--- config.mk ---
export PLATFORM = ihp-sg13g2
export DESIGN_NAME = maj7_tt_sweeper_flat
export DESIGN_NICKNAME = d
export VERILOG_FILES = /design/src/rtl/maj7_pkg.sv /design/src/rtl/maj7_tt_sweeper_if.sv /design/src/rtl/maj7_lat_pipe.sv /design/src/rtl/maj7_tt_sweeper.sv /design/src/flat_wrapper.sv
export SDC_FILE = /design/constraint.sdc
export NUM_CORES = 1
export LEC_CHECK = 0
export ABC_AREA = 1
export BUFFER_PORTS_ARGS = -buffer_cell sg13g2_buf_2
export CAP_MARGIN = 20
export CELL_PAD_IN_SITES_DETAIL_PLACEMENT = 1
export CELL_PAD_IN_SITES_GLOBAL_PLACEMENT = 1
export CORE_ASPECT_RATIO = 0.9
export CORE_MARGIN = 20
export CORE_UTILIZATION = 45
export DETAILED_ROUTE_END_ITERATION = 8
export HOLD_SLACK_MARGIN = 0.12
export PLACE_DENSITY = 0.8
export SYNTH_ARGS = -nofsm -noshare
export SYNTH_HDL_FRONTEND = slang
export SYNTH_HIERARCHICAL = 1
export SYNTH_SLANG_ARGS = --single-unit
--- constraint.sdc ---
create_clock -name clk -period 1.68 [get_ports clk]
set_input_delay 0.168 -clock clk [delete_from_list [all_inputs] [get_ports clk]]
set_output_delay 0.168 -clock clk [all_outputs]
set_load 0.02 [all_outputs]
--- src/rtl/maj7_pkg.sv ---
// Shared constants, FSM state type and pipeline tap type for the
// 7-input truth-table sweeper.
package maj7_pkg;
  localparam int N_IN    = 7;
  localparam int TT_W    = 128;
  localparam int LAT_MAX = 3;
  localparam int ONES_W  = 8;

  typedef enum logic [1:0] {
    ST_IDLE  = 2'd0,
    ST_SWEEP = 2'd1,
    ST_DRAIN = 2'd2,
    ST_DONE  = 2'd3
  } state_t;

  // one entry of the index delay line: which truth-table bit the FUT
  // response belongs to, and whether it is a real sample
  typedef struct packed {
    logic            vld;
    logic [N_IN-1:0] idx;
  } tap_t;

  // terminal count of the vector counter
  function automatic logic is_last(input logic [N_IN-1:0] v);
    return &v;
  endfunction
endpackage

--- src/rtl/maj7_tt_sweeper_if.sv ---
// Host/FUT-facing bundle of the sweeper. master = host + FUT side,
// slave = sweeper. ones_count exists only with MAJ7_TT_POPCOUNT_EN.
interface maj7_tt_sweeper_if;
  import maj7_pkg::*;

  logic            start;
  logic            abort;
  logic [TT_W-1:0] tt_expected;
  logic [N_IN-1:0] vec_out;
  logic            fut_out;
  logic            busy;
  logic            done;
  logic [TT_W-1:0] tt;
  logic            match;
`ifdef MAJ7_TT_POPCOUNT_EN
  logic [ONES_W-1:0] ones_count;
`endif

  modport master (
    output start, abort, tt_expected, fut_out,
    input  vec_out, busy, done, tt, match
`ifdef MAJ7_TT_POPCOUNT_EN
    , input ones_count
`endif
  );

  modport slave (
    input  start, abort, tt_expected, fut_out,
    output vec_out, busy, done, tt, match
`ifdef MAJ7_TT_POPCOUNT_EN
    , output ones_count
`endif
  );
endinterface

--- src/rtl/maj7_lat_pipe.sv ---
// LAT-deep delay line for the (valid, index) tap, so each FUT response
// lands on the truth-table bit of the vector that produced it.
// LAT = 0 is a straight wire.
module maj7_lat_pipe import maj7_pkg::*; #(
  parameter int LAT = 0
) (
  input  logic clk,
  input  logic rst,
  input  logic flush,
  input  tap_t tap,
  output tap_t tap_d
);
  generate
    if (LAT == 0) begin : g_bypass
      // clock and flush have no work to do without stages
      logic unused_ctl;
      assign unused_ctl = ^{clk, rst, flush};
      assign tap_d = tap;
    end else begin : g_pipe
      logic [LAT:1]           vld_pipe;
      logic [LAT:1][N_IN-1:0] idx_pipe;

      // shift one stage per clock; flush drops everything in flight
      always_ff @(posedge clk) begin
        if (rst || flush) begin
          vld_pipe <= '0;
          idx_pipe <= '0;
        end else begin
          vld_pipe[1] <= tap.vld;
          idx_pipe[1] <= tap.idx;
          for (int i = 2; i <= LAT; i++) begin
            vld_pipe[i] <= vld_pipe[i-1];
            idx_pipe[i] <= idx_pipe[i-1];
          end
        end
      end

      assign tap_d.vld = vld_pipe[LAT];
      assign tap_d.idx = idx_pipe[LAT];
    end
  endgenerate
endmodule

--- src/rtl/maj7_tt_sweeper.sv ---
// Truth-table sweeper: drives all 128 input vectors to a 7-input FUT,
// collects its responses (LAT cycles behind) into tt and compares the
// result against a golden table captured at start.
// Optional: define MAJ7_TT_POPCOUNT_EN to add the ones_count output.
module maj7_tt_sweeper import maj7_pkg::*; #(
  parameter int N_IN = maj7_pkg::N_IN,
  parameter int LAT  = 0
) (
  input logic               clk,
  input logic               rst,
  maj7_tt_sweeper_if.slave  bus
);
  state_t          state, state_nxt;
  logic [N_IN-1:0] cnt;
  logic [TT_W-1:0] tt_q, exp_q;
  logic            done_q;
  logic            go, last, clr;
  tap_t            tap, tap_d;

  // start is only honoured when idle or finished, and abort beats it
  assign go   = bus.start && !bus.abort && (state == ST_IDLE || state == ST_DONE);
  assign last = (state == ST_SWEEP) && is_last(cnt);
  assign clr  = bus.abort || go;

  maj7_lat_pipe #(.LAT(LAT)) u_pipe (
    .clk   (clk),
    .rst   (rst),
    .flush (clr),
    .tap   (tap),
    .tap_d (tap_d)
  );

  // state register
  always_ff @(posedge clk) begin
    if (rst) state <= ST_IDLE;
    else     state <= state_nxt;
  end

  // next state and combinational outputs; DRAIN ends on the last write
  always_comb begin
    state_nxt   = state;
    bus.busy    = (state == ST_SWEEP) || (state == ST_DRAIN);
    bus.vec_out = (state == ST_SWEEP) ? cnt : '0;
    bus.match   = (state == ST_DONE) && (tt_q == exp_q);
    tap.vld     = (state == ST_SWEEP);
    tap.idx     = cnt;
    if (bus.abort) begin
      state_nxt = ST_IDLE;
    end else begin
      case (state)
        ST_IDLE,
        ST_DONE:  if (bus.start) state_nxt = ST_SWEEP;
        ST_SWEEP: if (last) state_nxt = (LAT == 0) ? ST_DONE : ST_DRAIN;
        ST_DRAIN: if (tap_d.vld && is_last(tap_d.idx)) state_nxt = ST_DONE;
        default:  state_nxt = ST_IDLE;
      endcase
    end
  end

  // vector counter; parks at 0 after terminal count instead of wrapping
  always_ff @(posedge clk) begin
    if (rst || clr)              cnt <= '0;
    else if (state == ST_SWEEP)  cnt <= last ? '0 : cnt + 1'b1;
  end

  // truth-table capture at the delayed index
  always_ff @(posedge clk) begin
    if (rst || clr)     tt_q <= '0;
    else if (tap_d.vld) tt_q[tap_d.idx] <= bus.fut_out;
  end

  // golden table latched on an accepted start
  always_ff @(posedge clk) begin
    if (rst)     exp_q <= '0;
    else if (go) exp_q <= bus.tt_expected;
  end

  // single-cycle done on entry to DONE
  always_ff @(posedge clk) begin
    if (rst) done_q <= 1'b0;
    else     done_q <= (state_nxt == ST_DONE) && (state != ST_DONE);
  end

  assign bus.done = done_q;
  assign bus.tt   = tt_q;

`ifdef MAJ7_TT_POPCOUNT_EN
  logic [ONES_W-1:0] ones_q;

  // running count of 1 bits; each bit is written once per sweep
  always_ff @(posedge clk) begin
    if (rst || clr)                    ones_q <= '0;
    else if (tap_d.vld && bus.fut_out) ones_q <= ones_q + 1'b1;
  end

  assign bus.ones_count = ones_q;
`endif
endmodule
--- src/flat_wrapper.sv ---
// flat-port wrapper written by rule: the top's interface ports become plain ports
module maj7_tt_sweeper_flat import maj7_pkg::*;
#(
  parameter int N_IN = maj7_pkg::N_IN,
  parameter int LAT  = 0
)
  (clk, rst, bus_start, bus_abort, bus_tt_expected, bus_fut_out, bus_vec_out, bus_busy, bus_done, bus_tt, bus_match);
  maj7_tt_sweeper_if bus_i ();
  input logic clk;
  input logic rst;
  input wire logic [$bits(bus_i.start)-1:0] bus_start;
  input wire logic [$bits(bus_i.abort)-1:0] bus_abort;
  input wire logic [$bits(bus_i.tt_expected)-1:0] bus_tt_expected;
  input wire logic [$bits(bus_i.fut_out)-1:0] bus_fut_out;
  output wire logic [$bits(bus_i.vec_out)-1:0] bus_vec_out;
  output wire logic [$bits(bus_i.busy)-1:0] bus_busy;
  output wire logic [$bits(bus_i.done)-1:0] bus_done;
  output wire logic [$bits(bus_i.tt)-1:0] bus_tt;
  output wire logic [$bits(bus_i.match)-1:0] bus_match;
  assign bus_i.start = bus_start;
  assign bus_i.abort = bus_abort;
  assign bus_i.tt_expected = bus_tt_expected;
  assign bus_i.fut_out = bus_fut_out;
  assign bus_vec_out = bus_i.vec_out;
  assign bus_busy = bus_i.busy;
  assign bus_done = bus_i.done;
  assign bus_tt = bus_i.tt;
  assign bus_match = bus_i.match;
  maj7_tt_sweeper #(.N_IN(N_IN), .LAT(LAT)) u_core (.clk(clk), .rst(rst), .bus(bus_i));
endmodule
==> flow_summary.toml, run 1 <==
[floorplanning]
dieWidth_um = 295
rows = 59
dieArea_um2 = 79200
num_io_pins = 271
die_h_um = 269
num_tap_cells = 0
core_um2 = 56600
initial_utilization_pct = 46.3

[grt]
grt_use_metal2_pct = 34.2
top_usage_layer = "Metal2"
grt_pass1_wl_um = 120000
grt_antenna_before_repair = 0
grt_util_metal3_pct = 21.1
grt.overflow.total = 0
track_usage_pct = 13.6
grt_pass1_vias = 14600
gr-usage-metal4_pct = 0.338
grt_max_degree = 9

[clocking]
cts_sinks = 266
cts_tree = "done"
path_clk_slew_ns = 0.03
h-tree-depth = 3
clock_latency_ns = 0.31
cts_buffer_depth = 3
cts_made_buffers = 43
root_buffer = "buf_8"

[yosys]
yosysTopAreaCell = "dfrbpq_1"
ys_seq_area_share_pct = 49.7
synth_area_um2 = 26200
synth_warnings = 5
synth_cells = 1750
synth.distinct_cells = 28
synth.avg_cell_area_um2 = 15.0
synthFlopType = "dfrbpq_1"
ys_ff_latch = 266
yosys-top-cells-area = "dfrbpq_1, o21ai_1, nand2_1"
yosys.area.top_type_share_pct = 49.7

[flow_run]
cap_violations = 0

[place]
dpl.cell_count = 2351
port_buffers = 270
dpl_cell_area_um2 = 30500
place_congestion = 0.550
dp_hpwl_um = 66100
dp_slack_ns = 0.00713

[worst_setup_path]
path_cells = "xnor2_1 -> nand2_1 -> nor2_1 -> nand2_1 -> nor2_1 -> nand2_1 -> nor2b_2 -> nor2b_2 -> buf_8"
max_stage_delay_ns = 0.25
critPathLaunchType = "flop"
cp.required_ns = 1.51
critical_path_class = "flop to output pin"
crit_family = "simple AND/OR/NAND/NOR gates"
crit_start = "u_core/exp_q[71]"
worst-path-buf-inv = 1
cp-end-kind = "output pin"
critPathMaxFanout = 2
r2r-start = "u_core/state[0]"
worstPathArrival_ns = 1.55
cp_common_cell = "nand2_1"
slowest_stage = "dfrbpq_1"

[timing]
timing.fmax_ghz = 0.584
rsz0062_at_grt = "yes"
worst_slack_ns = -0.0331
min_period_over_period_pct = 102
maxSlewViolCount = 0
tightest_slew_ns = 0.410
slew_headroom_pct = 83.6
setup_viol = 1
fin_tns_setup_ns = -0.0331
final.min_clock_period_ns = 1.71
drv_fanout = 0
skew_ns = 0.00919
hold_viol = 0

[route]
drt_iter0_drc = 1012
antenna_left = 0
finalWirelength_um = 84400
drc_errors = 0
wl_per_cell_um = 33.5
vias = 14500
avgViaCountPerCell = 5.76
firstDrtPassIters = 5

[layout]
areaGrowthSynthToFinish_pct = 31.7
drive_above_1_share_pct = 20.9
fin_area_um2 = 34600
nNetsFinal = 2644
stdcell_count = 2516
antennaDiodeCount = 0
fillers = 3877

[outcome]
violations = "negative setup slack"
status = "finished, violations left"

[hold_path]
hp-start = "bus_tt_expected[102]"
hold_path.class = "primary input to flop"

[pwr]
power_density_nw_per_um2 = 467
vdd_drop_max_uv = 12000
leakagePower_nw = 1330
[synth_stat cells (15+ instances only)]
| master | count |
|---|---|
| nand2_1 | 341 |
| buf_8 | 24 |
| buf_2 | 21 |
| a21oi_2 | 100 |
| a21oi_1 | 174 |
| nor2_2 | 15 |
| nor2_1 | 119 |
| o21ai_1 | 300 |
| xnor2_1 | 18 |
| inv_1 | 267 |
| buf_1 | 30 |
| dfrbpq_1 | 266 |
[final cells by class]
type,count,area [um^2],area share (%)
sequential,266,13000,37.7
inverter,273,1510,4.37
tie,266,1930,5.59
timing repair buffer,543,5830,16.9
clock buffer,50,2070,6.00
multi-input combinational,1118,10200,29.5
[power by group]
group / total [W] / switching [W] / internal (W)
registers: 0.00891 / 0.0000880 / 0.00882
logic: 0.00122 / 0.000733 / 0.000491
clock network: 0.00599 / 0.00206 / 0.00393
total: 0.0161 / 0.00288 / 0.0132
[state kept, by name, summed over array words and instances (netlist names)]
signal           cells
u_core/cnt           7
u_core/bus.done      1
u_core/state         2
u_core/exp_q       128
u_core/bus.tt      128
[worst paths after layout]
path / endpoint / slack [ns] / cells past startpoint
hold / removal: u_core/exp_q[102] / 0.14 / 3
setup / recovery: bus_match / -0.03 / 9
hold reg to reg: u_core/exp_q[59] / 0.30 / 2
setup reg to reg: u_core/bus.tt[118] / 0.13 / 8
[timing repair]
item                       CTS  global route
resized for setup            7            10
hold endpoints to repair   113             1
setup endpoints to repair    1            40
pin swaps                    4             5
hold buffers               111             1
setup buffers                1             3
[logic make-up (layout without fill, tap and decap cells)]
logic type | Yosys count | in the layout | synth area share [%]
flip-flops | 266 | 266 | 49.7
buffers and inverters | 365 | 866 | 11.7
XOR/XNOR | 24 | 24 | 1.33
AND/OR/NAND/NOR | 518 | 518 | 15.3
other | 1 | 266 | 0.0277
AO/OA/AOI/OAI | 576 | 576 | 22.0
[tightest hold or removal path: cells and delay by family]
kind	cells	cell delay (ns)
AOI/OAI and AO/OA	2	0.16
buffers and inverters	1	0.05
[per-layer routing]
metal / vias to the layer above / part of all wire, % / wire length, um
Metal5: - / 0.059 / 50
Metal1: 7083 / - / -
Metal4: 11 / 4.6 / 3840
Metal3: 471 / 43 / 36400
Metal2: 6936 / 52 / 44100
[layout by cell type (no fill, tap or decap), drive strengths merged]
cell,n
a21oi,274
a22oi,2
buf,481
dfrbpq,266
dlygate4sd3,112
inv,273
nand2,350
nand2b,4
nand3,3
nor2,134
nor2b,7
nor3,20
o21ai,300
tiehi,266
xnor2,18
xor2,6
[per-stage QoR]
| step | hold WS (ns) | total power (W) | util (%) |
|---|---|---|---|
| 2_1_floorplan | 0.274 | 0.00957 | - |
| 3_3_place_gp | 0.286 | 0.00993 | 53.9 |
| 3_5_place_dp | 0.290 | 0.00997 | 53.9 |
| 4_1_cts | 0.123 | 0.0160 | 60.8 |
| 5_1_grt | 0.126 | 0.0165 | 61.0 |
| 6_report | 0.139 | 0.0161 | 61.0 |
Power figures use the tool's default switching activity.
==> run 2, diff against run 1 <==
--- a/config.mk
+++ b/config.mk
@@ -16,6 +16,7 @@
 export DETAILED_ROUTE_END_ITERATION = 8
 export HOLD_SLACK_MARGIN = 0.12
 export PLACE_DENSITY = 0.8
+export RECOVER_POWER = 25
 export SYNTH_ARGS = -nofsm -noshare
 export SYNTH_HDL_FRONTEND = slang
 export SYNTH_HIERARCHICAL = 1
==> run 2 against run 1 <==
The run still ends with negative setup slack unresolved. Utilization is 0.32 points lower. Flip-flop and latch count stayed put. Via count is 0.34% lower. Die area stayed put. Routed wire length is 0.16% lower. Worst setup slack better by 0.022 ns. Non-clock buffer count stayed put. Critical path type unchanged. Sequential share of layout area is 0.20 points higher. Critical path depth is 2 higher.
==> flow_summary.toml, run 2 (same netlist as run 1, synthesis figures left out) <==
[outcome]
status = "finished, violations left"
violations = "negative setup slack"

[place]
dp_slack_ns = 0.00713
port_buffers = 270
place_congestion = 0.550
dp_hpwl_um = 66100

[floorplanning]
die_h_um = 269
num_io_pins = 271
num_tap_cells = 0
core_um2 = 56600
dieWidth_um = 295
dieArea_um2 = 79200
rows = 59
initial_utilization_pct = 46.3

[grt]
grt_max_degree = 9
grt_antenna_before_repair = 0
grt_pass1_vias = 14600
track_usage_pct = 13.6
grt_pass1_wl_um = 120000
grt.overflow.total = 0

[route]
firstDrtPassIters = 4
vias = 14500
finalWirelength_um = 84200
avgViaCountPerCell = 5.74
drc_errors = 0
antenna_left = 0
drt_iter0_drc = 985
wl_per_cell_um = 33.5

[worst_setup_path]
worstPathArrival_ns = 1.52
worst-path-buf-inv = 2
cp.required_ns = 1.51
r2r-start = "u_core/state[0]"
slowest_stage = "dfrbpq_1"
cp-end-kind = "output pin"
crit_family = "simple AND/OR/NAND/NOR gates"
critPathMaxFanout = 3
timing.rr.end = "u_core/bus.tt[118]"
crit_start = "u_core/bus.tt[123]"
crit_end = "bus_match"
r2r_slack_ns = 0.13
ff2ff_path_depth = 8
cp.depth = 11
max_stage_delay_ns = 0.20
path_cells = "inv_1 -> nand2_1 -> o21ai_1 -> nor2_1 -> nand2_1 -> nor2_1 -> nand2_1 -> nor2_1 -> nand3_1 -> nor2b_2 -> buf_8"
critPathLaunchType = "flop"
critical_path_class = "flop to output pin"

[pwr]
power_density_nw_per_um2 = 469
power.total_w = 0.0161
vdd_drop_max_uv = 11500
leakagePower_nw = 1330

[clocking]
h-tree-depth = 3
cts_tree = "done"
clock_latency_ns = 0.31
root_buffer = "buf_8"
cts_sinks = 266
cts_buffer_depth = 3
path_clk_slew_ns = 0.03
cts_made_buffers = 43

[timing]
worst_slack_ns = -0.0108
timing.fmax_ghz = 0.591
fin_tns_setup_ns = -0.0108
tightest_slew_ns = 0.399
min_period_over_period_pct = 101
skew_ns = 0.00616
hold_viol = 0
final.min_clock_period_ns = 1.69
whs_ns = 0.142
rsz0062_at_grt = "yes"
drv_fanout = 0
maxSlewViolCount = 0
slew_headroom_pct = 84.1
setup_viol = 1

[hold_path]
hold_path.class = "primary input to flop"

[layout]
drive_above_1_share_pct = 16.9
antennaDiodeCount = 0
final_cell_mix = "nand2_1, o21ai_1, inv_1"
areaGrowthSynthToFinish_pct = 31.0
layout_commonest_cell = "nand2_1"
final_util_pct = 60.7
nNetsFinal = 2644

[flow_run]
cap_violations = 0
[run 2: changes by cell type in the layout (fill, tap and decap cells not counted)]
cell   before  now
buf_1     115  215
buf_2     285  185
[run 2: worst min-delay path by stage]
stage	start	to	slack (ns)	depth (start not counted)
after floorplan	u_core/exp_q[103]	u_core/exp_q[103]	0.27	2
after global routing	bus_tt_expected[38]	u_core/exp_q[38]	0.13	3
after global placement	u_core/exp_q[53]	u_core/exp_q[53]	0.29	2
after detailed placement	u_core/exp_q[68]	u_core/exp_q[68]	0.29	2
after CTS	bus_tt_expected[31]	u_core/exp_q[31]	0.12	3
final	bus_tt_expected[102]	u_core/exp_q[102]	0.14	3
[run 2: layout make-up]
class                           instances  area (um^2)
Tie cell                              266         1930
Sequential cell                       266        13000
Timing Repair Buffer                  543         5640
Clock buffer                           50         2070
Multi-Input combinational cell       1118        10200
Fill cell                            3920        22300
Inverter                              273         1510
[run 2: worst reg2reg max path: stages (launching register included)]
cell      delay (ns)
dfrbpq_1        0.23
nand2_2         0.10
inv_4           0.05
nand2b_2        0.11
nor3_2          0.35
buf_1           0.23
nand2_1         0.14
o21ai_1         0.17
a21oi_2         0.05
[run 2: what timing repair did]
item	4_1_cts	5_1_grt
hold buffers	111	1
setup buffers	1	3
endpoints found under the setup margin	1	40
endpoints found under the hold margin	113	1
pin swaps	4	5
gates resized for setup	7	10
[run 2: power breakdown]
group	internal, W	switching (W)	total (W)
logic	0.000491	0.000731	0.00122
registers	0.00882	0.0000878	0.00891
clock network	0.00393	0.00206	0.00598
total	0.0132	0.00288	0.0161
[run 2: metrics by stage]
step	cells	instance area, um^2
final	2516	34400
after global routing	2516	34400
after CTS	2512	34400
after detailed placement	2351	30500
after global placement	2350	30500
after floorplan	2015	28200
[run 2: layer usage]
| layer | GRT usage [%] | up-vias | wire, um |
|---|---|---|---|
| Metal4 | 0.338 | 16 | 3530 |
| Metal1 | - | 7085 | - |
| Metal3 | 21.1 | 442 | 36400 |
| Metal2 | 34.2 | 6908 | 44200 |
| Metal5 | 0 | - | 116 |
==> run 3, diff against run 2 <==
--- a/config.mk
+++ b/config.mk
@@ -13,6 +13,7 @@
 export CORE_ASPECT_RATIO = 0.9
 export CORE_MARGIN = 20
 export CORE_UTILIZATION = 45
+export CTS_BUF_LIST = sg13g2_buf_4
 export DETAILED_ROUTE_END_ITERATION = 8
 export HOLD_SLACK_MARGIN = 0.12
 export PLACE_DENSITY = 0.8
==> run 3 against run 2 <==
The run still ends with negative setup slack unresolved. Clock skew up 0.0096 ns. Fmax down 7.1%. Flip-flop and latch count unchanged. Register-to-register slack about the same.
==> flow_summary.toml, run 3 (same netlist as run 1, synthesis figures left out) <==
[outcome]
status = "finished, violations left"
violations = "negative setup slack"

[clocking]
clock_latency_ns = 0.42
cts_buffer_depth = 3
path_clk_slew_ns = 0.04
cts_sinks = 266
root_buffer = "buf_4"
cts_made_buffers = 59
cts_tree = "done"
h-tree-depth = 3

[pwr]
pwr-share-seq_pct = 66.4
vdd_drop_max_uv = 9470
power_density_nw_per_um2 = 396
power.total_w = 0.0134
leakagePower_nw = 1330
power_frac_comb_pct = 9.4
power_frac_clock_pct = 24.2
p_sw_w = 0.00258
internal_power_w = 0.0108
p_sw_share_pct = 19.3

[timing]
fin_tns_setup_ns = -0.141
drv_fanout = 0
maxSlewViolCount = 0
hold_viol = 0
worst_slack_ns = -0.141
rsz0062_at_grt = "yes"
min_period_over_period_pct = 108
timing.fmax_ghz = 0.549
slew_headroom_pct = 83.9
tightest_slew_ns = 0.405
setup_viol = 1
final.min_clock_period_ns = 1.82
skew_ns = 0.0157

[floorplanning]
initial_utilization_pct = 46.3
die_h_um = 269
num_tap_cells = 0
core_um2 = 56600
dieArea_um2 = 79200
dieWidth_um = 295
rows = 59
num_io_pins = 271

[route]
drt_iter0_drc = 1081
firstDrtPassIters = 4
wl_per_cell_um = 33.2
avgViaCountPerCell = 5.67
antenna_left = 0
vias = 14700
drc_errors = 0
finalWirelength_um = 85700

[grt]
grt_max_degree = 9
track_usage_pct = 13.8
grt_antenna_before_repair = 0
grt_pass1_vias = 14900
grt.overflow.total = 0
grt_pass1_wl_um = 122000

[place]
place_congestion = 0.550
dpl.cell_count = 2351
port_buffers = 270
dpl_cell_area_um2 = 30500
dp_hpwl_um = 66100
dp_slack_ns = 0.00713

[layout]
antennaDiodeCount = 0
stdcell_count = 2584
nNetsFinal = 2683
layout_commonest_cell = "nand2_1"
areaGrowthSynthToFinish_pct = 28.6
drive_above_1_share_pct = 17.0
final_cell_mix = "nand2_1, o21ai_1, inv_1"
fin_area_um2 = 33700

[worst_setup_path]
worstPathArrival_ns = 1.65
critPathMaxFanout = 3
critPathLaunchType = "flop"
cp.required_ns = 1.51
cp-end-kind = "output pin"
critical_path_class = "flop to output pin"

[flow_run]
cap_violations = 0

[hold_path]
hold_path.class = "flop to flop"
run 3: cell count changes in the layout (fill, tap and decap cells not counted), moves of 3 or more:
| cell | before | now |
|---|---|---|
| inv_2 | 4 | 8 |
| dlygate4sd3_1 | 112 | 134 |
| buf_8 | 23 | 14 |
| inv_1 | 267 | 293 |
| buf_2 | 185 | 188 |
| buf_16 | 41 | 0 |
| buf_4 | 17 | 80 |
run 3: metal layers:
metal	GRT usage, %	up-vias	routed length, um
Metal1	-	7193	-
Metal2	35.2	7044	46000
Metal3	21.1	427	36500
Metal4	0.451	0	3180
Metal5	0	-	0
run 3: power groups by stage:
stage / sequential, W / combinational [W] / clock, W
finish: 0.00886 / 0.00126 / 0.00323
floorplan: 0.00894 / 0.000624 / 0
global route: 0.00886 / 0.00137 / 0.00348
detailed placement: 0.00898 / 0.000993 / 0
CTS: 0.00886 / 0.00119 / 0.00317
global placement: 0.00897 / 0.000961 / 0
run 3: metrics by stage:
| stage | hold WS, ns | utilization (%) |
|---|---|---|
| 2_1_floorplan | 0.274 | - |
| 3_3_place_gp | 0.286 | 53.9 |
| 3_5_place_dp | 0.290 | 53.9 |
| 4_1_cts | 0.190 | 59.8 |
| 5_1_grt | 0.303 | 59.6 |
| 6_report | 0.302 | 59.6 |
run 3: path summary, 6_finish.rpt:
check | start | endpoint | slack (ns) | depth (start not counted)
worst max-delay path | u_core/state[1] | bus_match | -0.14 | 10
worst min-delay path | u_core/exp_q[68] | u_core/exp_q[68] | 0.30 | 2
worst max register to register | u_core/state[1] | u_core/bus.tt[86] | 0.13 | 9
worst min register to register | u_core/exp_q[68] | u_core/exp_q[68] | 0.30 | 2
run 3: timing repair:
action,in CTS,in global routing
pin swaps,5,4
endpoints found under the setup margin,2,9
hold endpoints to repair,132,10
gates resized for setup,7,4
setup buffers,3,2
hold buffers,133,1
run 3: final cells by class:
type | instances | area (um^2)
fillers | 4020 | 22900
tie cells | 266 | 1930
inverters | 273 | 1510
flip-flops and latches | 266 | 13000
multi-input cells | 1118 | 10200
repair buffers | 566 | 6000
clock inverters | 30 | 171
clock buffers | 65 | 943
run 3: worst max-delay path: stages, from the launching register on:
cell	delay, ns
dfrbpq_1	0.27
nand2_2	0.11
nand2b_1	0.16
nor2_1	0.10
nand2_1	0.06
nor2_1	0.07
nand2_1	0.05
nor2_1	0.07
nand3_1	0.10
nor2b_2	0.14
buf_8	0.12
